$ cat config.mk
export PLATFORM = ihp-sg13g2
export DESIGN_NAME = datapath_mux
export DESIGN_NICKNAME = d
export VERILOG_FILES = /design/src/rtl/datapath_mux_pkg.sv /design/src/rtl/datapath_mux_sel_mux4.sv /design/src/rtl/datapath_mux.sv
export SDC_FILE = /design/constraint.sdc
export NUM_CORES = 1
export LEC_CHECK = 0
export BUFFER_PORTS_ARGS = -buffer_cell sg13g2_buf_2
export CORE_AREA = 18 18 125 128
export DETAILED_ROUTE_END_ITERATION = 8
export DIE_AREA = 0 0 143 146
export PLACE_DENSITY_LB_ADDON = 0.3
export SYNTH_ARGS = -nofsm -noshare
export SYNTH_HDL_FRONTEND = slang
export SYNTH_SLANG_ARGS = --single-unit
$ cat constraint.sdc
create_clock -name vclk -period 1.6
set_input_delay 0.32 -clock vclk [all_inputs]
set_output_delay 0.32 -clock vclk [all_outputs]
set_load 0.05 [all_outputs]
$ cat src/rtl/datapath_mux_pkg.sv
// -----------------------------------------------------------------------------
// datapath_mux_pkg
//
// Purpose: shared select encodings and link defaults for the write-back /
//          operand steering block (datapath_mux) and its 4-to-1 mux.
//
// Contents:
//   reg_dst_e   - destination register select (rt / rd / link / reserved)
//   wb_sel_e    - write-back data select (ALU / memory / link / reserved)
//   alu_src_e   - ALU B operand select (register / immediate)
//   DEF_LINK_REG, DEF_LINK_OFS - defaults for the link destination and offset
//   is_rsvd_*   - helpers flagging the reserved encodings
// -----------------------------------------------------------------------------
package datapath_mux_pkg;

    localparam int DEF_LINK_REG = 31;
    localparam int DEF_LINK_OFS = 4;

    typedef enum logic [1:0] {
        REGDST_RT   = 2'b00,
        REGDST_RD   = 2'b01,
        REGDST_LINK = 2'b10,
        REGDST_RSVD = 2'b11
    } reg_dst_e;

    typedef enum logic [1:0] {
        WB_ALU  = 2'b00,
        WB_MEM  = 2'b01,
        WB_LINK = 2'b10,
        WB_RSVD = 2'b11
    } wb_sel_e;

    typedef enum logic {
        ALUSRC_REG = 1'b0,
        ALUSRC_IMM = 1'b1
    } alu_src_e;

    // Equality (not case) so an X select propagates an X flag instead of
    // silently falling into a default branch.
    function automatic logic is_rsvd_reg_dst(input logic [1:0] sel);
        return (sel == REGDST_RSVD);
    endfunction

    function automatic logic is_rsvd_wb_sel(input logic [1:0] sel);
        return (sel == WB_RSVD);
    endfunction

endpackage

$ cat src/rtl/datapath_mux_sel_mux4.sv
// -----------------------------------------------------------------------------
// sel_mux4
//
// Purpose: width-parameterised 4-to-1 selector used for the destination
//          register address and the write-back data.
//
// Parameters:
//   W      - data width
// Ports:
//   sel    in  2   select (00 -> in0, 01 -> in1, 10 -> in2, 11 -> in3)
//   in0..3 in  W   candidate sources
//   out    out W   selected source
// -----------------------------------------------------------------------------
module sel_mux4
    import datapath_mux_pkg::*;
#(
    parameter int W = 32
) (
    input  logic [1:0]   sel,
    input  logic [W-1:0] in0,
    input  logic [W-1:0] in1,
    input  logic [W-1:0] in2,
    input  logic [W-1:0] in3,
    output logic [W-1:0] out
);

    // Nested ternaries rather than a case statement: an unknown select bit
    // yields unknown output bits instead of being resolved to one branch.
    logic [W-1:0] lo_pair;
    logic [W-1:0] hi_pair;

    assign lo_pair = sel[0] ? in1 : in0;
    assign hi_pair = sel[0] ? in3 : in2;
    assign out     = sel[1] ? hi_pair : lo_pair;

endmodule

$ cat src/rtl/datapath_mux.sv
// -----------------------------------------------------------------------------
// datapath_mux
//
// Purpose: steers the register-file write address, the write-back data and
//          the ALU B operand for a MIPS-style datapath, and flags use of the
//          reserved select encodings.
//
// Configuration macro:
//   DATAPATH_MUX_REG_OUT_EN - when defined, all four outputs are registered
//                             on rising clk (1-cycle latency) and cleared by
//                             the synchronous active-low reset. When
//                             undefined, outputs are purely combinational and
//                             clk/reset are ignored; the port list is the same.
//
// Parameters:
//   DATA_W   - datapath word width
//   REG_AW   - register-file address width
//   LINK_REG - destination register for link writes
//   LINK_OFS - offset added to pc for the link value
//
// Ports:
//   clk             in  1       rising-edge clock
//   reset           in  1       synchronous active-low reset
//   reg_dst         in  2       destination select (rt/rd/link/reserved)
//   rt              in  REG_AW  instruction field [20:16]
//   rd              in  REG_AW  instruction field [15:11]
//   data_to_reg_sel in  2       write-back select (alu/mem/link/reserved)
//   alu_out         in  DATA_W  ALU result
//   dm_out          in  DATA_W  data-memory read data
//   pc              in  DATA_W  current PC
//   alu_src         in  1       ALU B select (register/immediate)
//   gpr_b           in  DATA_W  register-file port B data
//   ext_imm         in  DATA_W  extended immediate
//   reg_rd          out REG_AW  selected write address
//   wb_data         out DATA_W  selected write-back data
//   alu_b           out DATA_W  selected ALU B operand
//   sel_err         out 1       a reserved select encoding is in use
// -----------------------------------------------------------------------------
module datapath_mux
    import datapath_mux_pkg::*;
#(
    parameter int DATA_W   = 32,
    parameter int REG_AW   = 5,
    parameter int LINK_REG = DEF_LINK_REG,
    parameter int LINK_OFS = DEF_LINK_OFS
) (
    input  logic              clk,
    input  logic              reset,
    input  logic [1:0]        reg_dst,
    input  logic [REG_AW-1:0] rt,
    input  logic [REG_AW-1:0] rd,
    input  logic [1:0]        data_to_reg_sel,
    input  logic [DATA_W-1:0] alu_out,
    input  logic [DATA_W-1:0] dm_out,
    input  logic [DATA_W-1:0] pc,
    input  logic              alu_src,
    input  logic [DATA_W-1:0] gpr_b,
    input  logic [DATA_W-1:0] ext_imm,
    output logic [REG_AW-1:0] reg_rd,
    output logic [DATA_W-1:0] wb_data,
    output logic [DATA_W-1:0] alu_b,
    output logic              sel_err
);

    localparam logic [REG_AW-1:0] LINK_ADDR = REG_AW'(LINK_REG);
    localparam logic [DATA_W-1:0] LINK_INC  = DATA_W'(LINK_OFS);

    logic [DATA_W-1:0] link_val;
    logic [REG_AW-1:0] reg_rd_mux;
    logic [DATA_W-1:0] wb_data_mux;

    logic [REG_AW-1:0] reg_rd_d;
    logic [DATA_W-1:0] wb_data_d;
    logic [DATA_W-1:0] alu_b_d;
    logic              sel_err_d;

    // Natural DATA_W-bit addition: the carry out is dropped so the link
    // value wraps modulo 2^DATA_W.
    assign link_val = pc + LINK_INC;

    sel_mux4 #(
        .W (REG_AW)
    ) u_reg_rd_mux (
        .sel (reg_dst),
        .in0 (rt),
        .in1 (rd),
        .in2 (LINK_ADDR),
        .in3 ('0),
        .out (reg_rd_mux)
    );

    sel_mux4 #(
        .W (DATA_W)
    ) u_wb_data_mux (
        .sel (data_to_reg_sel),
        .in0 (alu_out),
        .in1 (dm_out),
        .in2 (link_val),
        .in3 ('0),
        .out (wb_data_mux)
    );

    always_comb begin
        reg_rd_d  = reg_rd_mux;
        wb_data_d = wb_data_mux;
        alu_b_d   = (alu_src == ALUSRC_IMM) ? ext_imm : gpr_b;
        sel_err_d = is_rsvd_reg_dst(reg_dst) | is_rsvd_wb_sel(data_to_reg_sel);
    end

`ifdef DATAPATH_MUX_REG_OUT_EN

    logic [REG_AW-1:0] reg_rd_q;
    logic [DATA_W-1:0] wb_data_q;
    logic [DATA_W-1:0] alu_b_q;
    logic              sel_err_q;

    // Output register stage; reset wins over any selection presented on
    // the same edge, so a pending selection is discarded.
    always_ff @(posedge clk) begin
        if (!reset) begin
            reg_rd_q  <= '0;
            wb_data_q <= '0;
            alu_b_q   <= '0;
            sel_err_q <= 1'b0;
        end else begin
            reg_rd_q  <= reg_rd_d;
            wb_data_q <= wb_data_d;
            alu_b_q   <= alu_b_d;
            sel_err_q <= sel_err_d;
        end
    end

    assign reg_rd  = reg_rd_q;
    assign wb_data = wb_data_q;
    assign alu_b   = alu_b_q;
    assign sel_err = sel_err_q;

`else

    // clk and reset are kept on the port list for drop-in compatibility with
    // the registered build but have no function here.
    logic unused_clk_reset;
    assign unused_clk_reset = clk ^ reset;

    assign reg_rd  = reg_rd_d;
    assign wb_data = wb_data_d;
    assign alu_b   = alu_b_d;
    assign sel_err = sel_err_d;

`endif

endmodule

==> results of run 1 <==
==> layer usage <==
metal | GRT usage | up-vias | part of all wire
Metal1 | - | 1644 | -
Metal2 | 0.207 | 1365 | 0.49
Metal3 | 0.162 | 25 | 0.51
Metal4 | 0 | 0 | 0.0070
Metal5 | 0 | - | 0
==> area by class of cell <==
type / instances / area, um2
inverters: 4 / 21.8
repair buffers: 305 / 3170
multi-input cells: 270 / 3200
fillers: 681 / 4880
==> worst max-delay path by stage <==
stage	to	cells after the start	from
2_1_floorplan	wb_data[28]	6	pc[14]
3_3_place_gp	wb_data[29]	8	pc[5]
3_5_place_dp	wb_data[25]	8	pc[5]
4_1_cts	wb_data[16]	9	pc[2]
5_1_grt	wb_data[19]	8	pc[2]
6_report	wb_data[19]	8	pc[2]
==> synth_stat cells (all sizes together) <==
library cell	count	area (um2)
nor2b	10	90.7
nand3b	2	25.4
nand2	49	356
or4	9	131
o21ai	29	263
nand3	27	245
nand2b	3	27.2
a22oi	2	21.7
nor3	3	27.2
a21oi	10	90.7
nor2	13	94.3
nand4	11	120
mux2	58	1050
xnor2	12	174
buf	23	185
inv	4	21.8
and3	5	63.5
nor4	8	120
and2	10	90.7
a21o	5	63.5
or3	1	12.7
and4	3	43.5
==> metrics by stage <==
| stage | worst slack [ns] | utilization |
|---|---|---|
| final | -0.0869 | 0.567 |
| after global routing | -0.170 | 0.567 |
| after CTS | -0.0808 | 0.554 |
| after detailed placement | -0.0872 | 0.523 |
| after global placement | -0.0916 | 0.523 |
| after floorplan | -0.0669 | - |
==> power by group through the flow <==
stage / registers [uW] / clock network (uW) / logic [uW]
2_1_floorplan: 0 / 0 / 441
3_3_place_gp: 0 / 0 / 757
3_5_place_dp: 0 / 0 / 766
4_1_cts: 0 / 0 / 818
5_1_grt: 0 / 0 / 883
==> repair_timing <==
item,in CTS,in global routing
gates cloned,0,0
pin swaps,17,27
setup buffers,4,2
endpoints found under the setup margin,20,25
resized for setup,41,18
endpoints found under the hold margin,0,0
==> cells by family after synthesis <==
logic type | synth area share
compound gates | 0.132
mux | 0.317
buf+inv | 0.0623
simple gates | 0.436
xor+xnor | 0.0525
==> layout by cell type, fill, tap and decap left out <==
cell type | synthesis | routed
and3_1 | 5 | 5
a21o_1 | 5 | 5
mux2_1 | 58 | 58
a22oi_1 | 2 | 2
nand2b_1 | 3 | 3
nor2_2 | 0 | 2
nor2_1 | 13 | 11
nor4_2 | 3 | 8
buf_4 | 2 | 18
inv_1 | 4 | 4
and4_1 | 3 | 3
nand3_1 | 27 | 27
buf_16 | 0 | 2
nor2b_1 | 10 | 10
a21oi_2 | 0 | 1
nor3_2 | 0 | 3
nand2_1 | 49 | 48
buf_8 | 0 | 21
nand3b_1 | 2 | 2
a21oi_1 | 10 | 9
or4_1 | 9 | 9
nand2_2 | 0 | 1
and2_1 | 10 | 10
o21ai_1 | 29 | 29
nand4_1 | 11 | 11
xnor2_1 | 12 | 12
buf_1 | 19 | 39
buf_2 | 2 | 225
or3_1 | 1 | 1
==> impl_metrics.env, run 1 <==
export IMPL_startpoint_type="input port"
export IMPL_power_uw=837
export IMPL_metal4_wirelength_um=110
export IMPL_cap_violations=0
export IMPL_clkbuf_count=0
export IMPL_timing_worst_slew_pin_value_ns=0.221
export IMPL_synthToLayoutAreaGrowth_pct=92.8
export IMPL_initial_cell_density_of_the_core=0.294
export IMPL_netlist_instances=297
export IMPL_smallest_setup_slack_after_layout_ns=-0.0869
export IMPL_min_delay_worst_endpoint="reg_rd[1]"
export IMPL_instance_count_along_the_most_critical_hold_path=4
export IMPL_grt_pass1_vias=3125
export IMPL_chipHeight_um=146
export IMPL_final_hold_violation_count=0
export IMPL_place_gp_congestion=0.598
export IMPL_post_route_hold_slack_ns=0.910
export IMPL_routed_via_density=5.24
export IMPL_synth_cell_area_mm2=0.00332
export IMPL_synthesis_nets=474
export IMPL_power_ir_vdd_worst_uv=1130
export IMPL_number_of_hold_buffers_added_after_cts=0
export IMPL_grt_setup_unrepaired="true"
export IMPL_die_area_mm2=0.0209
export IMPL_critPathArrivalTime_ns=1.37
export IMPL_detailedRoute_firstPassIterationCount=4
export IMPL_num_vias=3034
export IMPL_cpMaxStageDelayCell="or4_1"
export IMPL_drc_errors=0
export IMPL_final_area_mm2=0.00640
export IMPL_cpLargestDelayFamily="simple AND/OR/NAND/NOR gates"
export IMPL_p_seq_frac=0
export IMPL_synth_distinct_cells=25
export IMPL_violations="setup timing"
export IMPL_power_leader="combinational cells"
export IMPL_post_detail_place_hpwl_um=13700
export IMPL_hp_class="in -> out"
export IMPL_leakagePower_uw=0.351
export IMPL_synth_area_per_cell_um2=11.2
export IMPL_slew_headroom=0.912
export IMPL_finalCriticalPeriod_ns=1.69
export IMPL_share_comb_of_total_power=1.000
export IMPL_max_freq_mhz=593
export IMPL_placed_area_mm2=0.00589
export IMPL_pin_count_of_the_biggest_net_entering_global_routing=9
export IMPL_grt_overflow_total=0
export IMPL_placement_io_buffers=245
export IMPL_critPathMaxStageDelay_ns=0.24
export IMPL_status="finished, violations left"
export IMPL_floorplan_io_pins=247
export IMPL_total_combinational_power_uw=836
export IMPL_final_max_slew_viol_count=0
export IMPL_globalRouteTotalUtil=0.0913
export IMPL_area_sequential_um2=0
export IMPL_die_x_um=143
export IMPL_synthesis_yosys_warnings=0
export IMPL_core_box_area_mm2=0.0113
export IMPL_timing_hold_worst_start="rd[1]"
export IMPL_wp_data_required_ns=1.28
export IMPL_fanout_violations=0
export IMPL_fin_crit_sh=1.05
export IMPL_crit_buf_inv=4
export IMPL_critPathMaxFanout=8
export IMPL_crit_path_cell_trace="buf_16 -> nand4_1 -> buf_4 -> or4_1 -> buf_8 -> or4_1 -> nand3_1 -> buf_8"
export IMPL_final_layout_size_suffix_gt1_frac=0.485
export IMPL_tap_cells=0
export IMPL_insertedDiodeCount=0
export IMPL_internal_power_uw=378
export IMPL_p_sw_uw=459
export IMPL_path_class="in -> out"
export IMPL_wire_per_inst_um=27.2
export IMPL_worstSetupEndpointType="output port"
export IMPL_post_layout_net_count=758
export IMPL_num_rows=28
export IMPL_power_density_mw_per_mm2=131
export IMPL_setup_tns_ns=-1.14
export IMPL_setup_viol=19
export IMPL_seq_area_frac_synth=0
export IMPL_route_layer_metal2_wl_um=7650
export IMPL_metal3RoutedLength_um=7990
export IMPL_swShare=0.548
export IMPL_antenna_violating_nets_post_route=0
export IMPL_antenna_found_initial=0
export IMPL_placed_cells_incl_taps=573
export IMPL_detail_route_iter0_violations=189
export IMPL_layout_sequential_cells=0
export IMPL_finish_cell_count_without_fillers=579
export IMPL_grt_pass1_wl_um=21900
export IMPL_routed_wl_um=15800
export IMPL_pg_seq_uw=0
Power figures use the tool's default switching activity.
==> inputs of run 2 (changes only) <==
Settings changed: GPL_TIMING_DRIVEN set to 0.
==> run 2 against run 1 <==
Critical endpoint is now wb_data[29]. Utilization up 2.7 points. Fmax down 1.3%. Sequential share of layout area unchanged. Final cell count up 1.4%. Highest routed layer unchanged. Largest power group unchanged. Global-route usage up 0.88 points. The run still ends with setup timing unresolved. Routed wire length up 8.9%.
==> impl_metrics.env, run 2 (synthesis gave the netlist of run 1 again) <==
export IMPL_crit_top_cell="buf_16"
export IMPL_wire_per_inst_um=29.2
export IMPL_instance_count_along_the_most_critical_hold_path=4
export IMPL_area_sequential_um2=0
export IMPL_pin_count_of_the_biggest_net_entering_global_routing=9
export IMPL_crit_path_cell_trace="buf_16 -> nand4_1 -> buf_2 -> or4_1 -> buf_8 -> buf_16 -> buf_16 -> or4_1 -> nand3_1 -> buf_8"
export IMPL_setup_viol=21
export IMPL_detailedRoute_firstPassIterationCount=4
export IMPL_post_route_hold_slack_ns=0.911
export IMPL_finish_cell_count_without_fillers=587
export IMPL_share_comb_of_total_power=1.000
export IMPL_path_class="in -> out"
export IMPL_violations="setup timing"
export IMPL_critical_path_depth=10
export IMPL_routed_via_density=5.31
export IMPL_final_area_mm2=0.00670
export IMPL_initial_cell_density_of_the_core=0.294
export IMPL_place_gp_congestion=0.604
export IMPL_power_density_mw_per_mm2=130
export IMPL_routed_wl_um=17200
export IMPL_timing_worst_slew_pin_value_ns=0.221
export IMPL_placement_io_buffers=242
export IMPL_final_common_cell="buf_2"
export IMPL_cpLargestDelayFamily="simple AND/OR/NAND/NOR gates"
export IMPL_max_freq_mhz=585
export IMPL_cpMaxStageDelayCell="or4_1"
export IMPL_die_area_mm2=0.0209
export IMPL_antenna_found_initial=0
export IMPL_insertedDiodeCount=0
export IMPL_number_of_hold_buffers_added_after_cts=0
export IMPL_grtUsagemetal4=0
export IMPL_p_sw_uw=469
export IMPL_setup_tns_ns=-1.30
export IMPL_chipHeight_um=146
export IMPL_crit_buf_inv=6
export IMPL_timing_hold_worst_start="rd[4]"
export IMPL_finalCriticalPeriod_ns=1.71
export IMPL_grt_setup_unrepaired="true"
export IMPL_startpoint_type="input port"
export IMPL_final_max_slew_viol_count=0
export IMPL_num_rows=28
export IMPL_globalRouteTotalUtil=0.100
export IMPL_floorplan_io_pins=247
export IMPL_layout_sequential_cells=0
export IMPL_grt_most_used_layer="Metal2"
export IMPL_num_fill_cells=666
export IMPL_synthToLayoutAreaGrowth_pct=102
export IMPL_post_detail_place_hpwl_um=14300
export IMPL_min_delay_worst_endpoint="reg_rd[4]"
export IMPL_total_combinational_power_uw=870
export IMPL_layout_cells_most_common_list="buf_2, mux2_1, nand2_1"
export IMPL_drc_errors=0
export IMPL_power_ir_vdd_worst_uv=1420
export IMPL_core_box_area_mm2=0.0113
export IMPL_grt_pass1_wl_um=23700
export IMPL_grt_overflow_total=0
export IMPL_internal_power_uw=401
export IMPL_power_leader="combinational cells"
export IMPL_grt_metal3_usage=0.175
export IMPL_cap_violations=0
export IMPL_p_seq_frac=0
export IMPL_grt_metal2_usage=0.231
export IMPL_placed_area_mm2=0.00569
export IMPL_status="finished, violations left"
export IMPL_fin_crit_sh=1.07
export IMPL_final_hold_violation_count=0
export IMPL_tap_cells=0
export IMPL_leakagePower_uw=0.342
export IMPL_swShare=0.539
export IMPL_smallest_setup_slack_after_layout_ns=-0.108
export IMPL_fanout_violations=0
export IMPL_final_layout_size_suffix_gt1_frac=0.499
export IMPL_post_layout_net_count=766
export IMPL_grt_pass1_vias=3268
export IMPL_critPathMaxFanout=8
export IMPL_wp_data_required_ns=1.28
export IMPL_num_vias=3118
export IMPL_hp_class="in -> out"
export IMPL_clkbuf_count=0
export IMPL_placed_cells_incl_taps=557
export IMPL_worstSetupEndpointType="output port"
export IMPL_die_x_um=143
export IMPL_antenna_violating_nets_post_route=0
export IMPL_detail_route_iter0_violations=157
export IMPL_critPathArrivalTime_ns=1.39
export IMPL_pg_seq_uw=0
export IMPL_slew_headroom=0.912
export IMPL_critPathMaxStageDelay_ns=0.20
run 2: per-layer routing:
| metal | part of all wire | wire length (um) |
|---|---|---|
| Metal3 | 0.49 | 8430 |
| Metal4 | 0.031 | 532 |
| Metal2 | 0.48 | 8190 |
| Metal5 | 0 | 0 |
run 2: repair_timing:
action / CTS / global route
setup endpoints to repair: 32 / 27
gates resized for setup: 72 / 31
setup buffers: 23 / 10
pin swaps: 25 / 20
run 2: worst max-delay path by stage:
stage                       start           to  slack [ns]
2_1_floorplan              pc[14]  wb_data[28]       -0.07
3_3_place_gp                pc[3]  wb_data[14]       -0.21
3_5_place_dp   data_to_reg_sel[1]   wb_data[2]       -0.47
4_1_cts                     pc[5]  wb_data[29]       -0.11
5_1_grt                     pc[3]  wb_data[22]       -0.16
6_report                    pc[3]  wb_data[29]       -0.11
run 2: stage by stage:
stage,worst slack (ns),util,power (uW)
6_report,-0.108,0.594,871
5_1_grt,-0.165,0.594,919
4_1_cts,-0.106,0.567,833
3_5_place_dp,-0.474,0.505,758
3_3_place_gp,-0.213,0.493,737
2_1_floorplan,-0.0669,-,441
run 2: area by class of cell:
| type | count | area (um2) | area share |
|---|---|---|---|
| timing repair buffer | 290 | 3180 | 0.474 |
| buffer | 23 | 296 | 0.0441 |
| inverter | 4 | 23.6 | 0.00352 |
| multi-input combinational | 270 | 3200 | 0.478 |
run 2: power groups by stage:
stage          Clock (uW)  Sequential [uW]  Combinational, uW
3_5_place_dp            0                0                758
5_1_grt                 0                0                919
4_1_cts                 0                0                833
3_3_place_gp            0                0                737
2_1_floorplan           0                0                441
run 2: worst min-delay path, stage by stage:
cell	delay [ns]
buf_2	0.06
nand2_1	0.03
o21ai_1	0.04
buf_2	0.14
==> inputs of run 3 (changes only) <==
Settings changed: ABC_CLOCK_PERIOD_IN_PS set to 1600, CAP_MARGIN set to 20, CORE_AREA 18 18 125 128 to 18 18 124 127, DIE_AREA 0 0 143 146 to 0 0 142 145, SYNTH_HIERARCHICAL set to 1.
==> run 3 against run 2 <==
Die area shrank 1.4%. Largest cell class unchanged. Global-route usage shrank 0.64 points. The flow still finishes with violations (setup timing). Flip-flop and latch count is the same.
==> impl_metrics.env, run 3 <==
export IMPL_p_seq_frac=0
export IMPL_layout_sequential_cells=0
export IMPL_die_area_mm2=0.0206
export IMPL_chipHeight_um=145
export IMPL_placement_io_buffers=244
export IMPL_cpLargestDelayFamily="simple AND/OR/NAND/NOR gates"
export IMPL_critPathMaxFanout=8
export IMPL_number_of_hold_buffers_added_after_cts=0
export IMPL_final_common_cell="buf_2"
export IMPL_detailedRoute_firstPassIterationCount=4
export IMPL_grt_pass1_vias=2620
export IMPL_finalCriticalPeriod_ns=1.87
export IMPL_fanout_violations=0
export IMPL_leakagePower_uw=0.350
export IMPL_setup_viol=22
export IMPL_wp_data_required_ns=1.28
export IMPL_power_density_mw_per_mm2=143
export IMPL_path_class="in -> out"
export IMPL_placed_area_mm2=0.00588
export IMPL_routed_via_density=5.17
export IMPL_synth_area_per_cell_um2=19.6
export IMPL_post_route_hold_slack_ns=0.914
export IMPL_synthToLayoutAreaGrowth_pct=103
export IMPL_critPathArrivalTime_ns=1.55
export IMPL_startpoint_type="input port"
export IMPL_final_layout_size_suffix_gt1_frac=0.592
export IMPL_insertedDiodeCount=0
export IMPL_area_sequential_um2=0
export IMPL_timing_hold_worst_start="ext_imm[13]"
export IMPL_tap_cells=0
export IMPL_max_freq_mhz=536
export IMPL_instance_count_along_the_most_critical_hold_path=3
export IMPL_fin_crit_sh=1.17
export IMPL_clkbuf_count=0
export IMPL_slew_headroom=0.833
export IMPL_num_vias=2460
export IMPL_post_detail_place_hpwl_um=13400
export IMPL_pg_seq_uw=0
export IMPL_post_synth_top_area_fraction=0.434
export IMPL_antenna_found_initial=0
export IMPL_crit_buf_inv=4
export IMPL_num_fill_cells=604
export IMPL_power_uw=941
export IMPL_postLayoutCoreUtil=0.590
export IMPL_timing_worst_slew_pin_value_ns=0.418
export IMPL_hp_class="in -> out"
export IMPL_synth_top_cells_by_area="mux4_1, mux2_1, xnor2_1"
export IMPL_critPathMaxStageDelay_ns=0.27
export IMPL_routed_wl_um=15200
export IMPL_grt_overflow_total=0
export IMPL_die_x_um=142
export IMPL_pin_count_of_the_biggest_net_entering_global_routing=9
export IMPL_netlist_instances=166
export IMPL_final_hold_violation_count=0
export IMPL_final_max_slew_viol_count=0
export IMPL_smallest_setup_slack_after_layout_ns=-0.266
export IMPL_globalRouteTotalUtil=0.0937
export IMPL_layout_cells_most_common_list="buf_2, mux4_1, tielo"
export IMPL_place_gp_congestion=0.583
export IMPL_core_box_area_mm2=0.0112
export IMPL_worstSetupEndpointType="output port"
export IMPL_num_rows=28
export IMPL_power_ir_vdd_worst_uv=1190
export IMPL_grt_setup_unrepaired="true"
export IMPL_drc_errors=0
export IMPL_cpMaxStageDelayCell="or4_1"
export IMPL_p_sw_uw=474
export IMPL_status="finished, violations left"
export IMPL_min_delay_worst_endpoint="alu_b[13]"
export IMPL_internal_power_uw=467
export IMPL_wire_per_inst_um=32.0
export IMPL_share_comb_of_total_power=1.000
export IMPL_violations="setup timing"
export IMPL_final_area_mm2=0.00660
export IMPL_antenna_violating_nets_post_route=0
export IMPL_grt_pass1_wl_um=21600
export IMPL_synth_cell_area_mm2=0.00325
export IMPL_power_leader="combinational cells"
export IMPL_synth_most_common_cell="mux4_1"
export IMPL_synth_distinct_cells=22
export IMPL_detail_route_iter0_violations=112
export IMPL_crit_path_cell_trace="buf_16 -> nand4_1 -> or4_1 -> buf_8 -> buf_16 -> nor4_2 -> xor2_1 -> mux4_1 -> buf_8"
export IMPL_cap_violations=0
export IMPL_synth_cells_most_frequent="mux4_1, mux2_1, xnor2_1"
export IMPL_initial_cell_density_of_the_core=0.290
export IMPL_yosys_top_cell_by_area="mux4_1"
export IMPL_total_combinational_power_uw=941
export IMPL_place_ws_ns=-0.473
export IMPL_synthesis_yosys_warnings=5
export IMPL_post_layout_net_count=655
export IMPL_seq_area_frac_synth=0
export IMPL_swShare=0.504
export IMPL_floorplan_io_pins=247
run 3: cell types whose count changed in the layout (fill, tap and decap cells not counted), sizes merged, moves of 10 or more:
cell   change
xor2      +11
nor2b     -10
mux4      +37
nand2     -37
o21ai     -29
tielo     +37
nor2      -10
buf       -28
mux2      -26
a21oi     -10
nand3     -21
run 3: cells by family after synthesis:
logic type / after synthesis / synth area share
AOI/OAI and AO/OA: 1 / 0.00334
xor gates and xnor gates: 29 / 0.130
buffers and inverters: 22 / 0.116
muxes: 69 / 0.613
other: 2 / 0.00447
and+or+nand+nor: 43 / 0.134
run 3: repair_timing:
item | 4_1_cts | 5_1_grt
gates resized for setup | 64 | 9
setup buffers | 14 | 2
endpoints found under the hold margin | 0 | 0
setup endpoints to repair | 29 | 24
pin swaps | 18 | 14
run 3: layout make-up:
cell class	instances	area (um2)	area share
multi-input combinational	142	2950	0.448
timing repair buffer	270	2950	0.448
buffer	15	347	0.0525
tie	42	305	0.0462
inverter	7	38.1	0.00578
run 3: layer usage:
| layer | track usage | vias up | wire length, um |
|---|---|---|---|
| Metal5 | 0 | - | 0 |
| Metal4 | 0 | 0 | 302 |
| Metal3 | 0.129 | 45 | 6010 |
| Metal2 | 0.259 | 1132 | 8910 |
| Metal1 | - | 1283 | - |
run 3: worst max path at each step:
stage | start | endpoint | slack [ns] | depth (start not counted)
final | pc[16] | wb_data[26] | -0.27 | 9
after global routing | pc[15] | wb_data[26] | -0.33 | 9
after CTS | pc[16] | wb_data[29] | -0.24 | 9
after detailed placement | pc[13] | wb_data[25] | -0.47 | 9
after global placement | pc[3] | wb_data[16] | -0.29 | 8
after floorplan | pc[13] | wb_data[30] | -0.1 | 6
run 3: power by group through the flow:
stage	Combinational, uW	Sequential, uW	Clock (uW)
2_1_floorplan	523	0	0
3_3_place_gp	820	0	0
3_5_place_dp	841	0	0
4_1_cts	929	0	0
5_1_grt	985	0	0
run 3: metrics by stage:
step                setup TNS, ns  instances
floorplan                  -0.898        206
global placement            -4.59        450
detailed placement          -7.03        461
CTS                         -3.61        475
global route                -5.55        476
finish                      -4.02        476
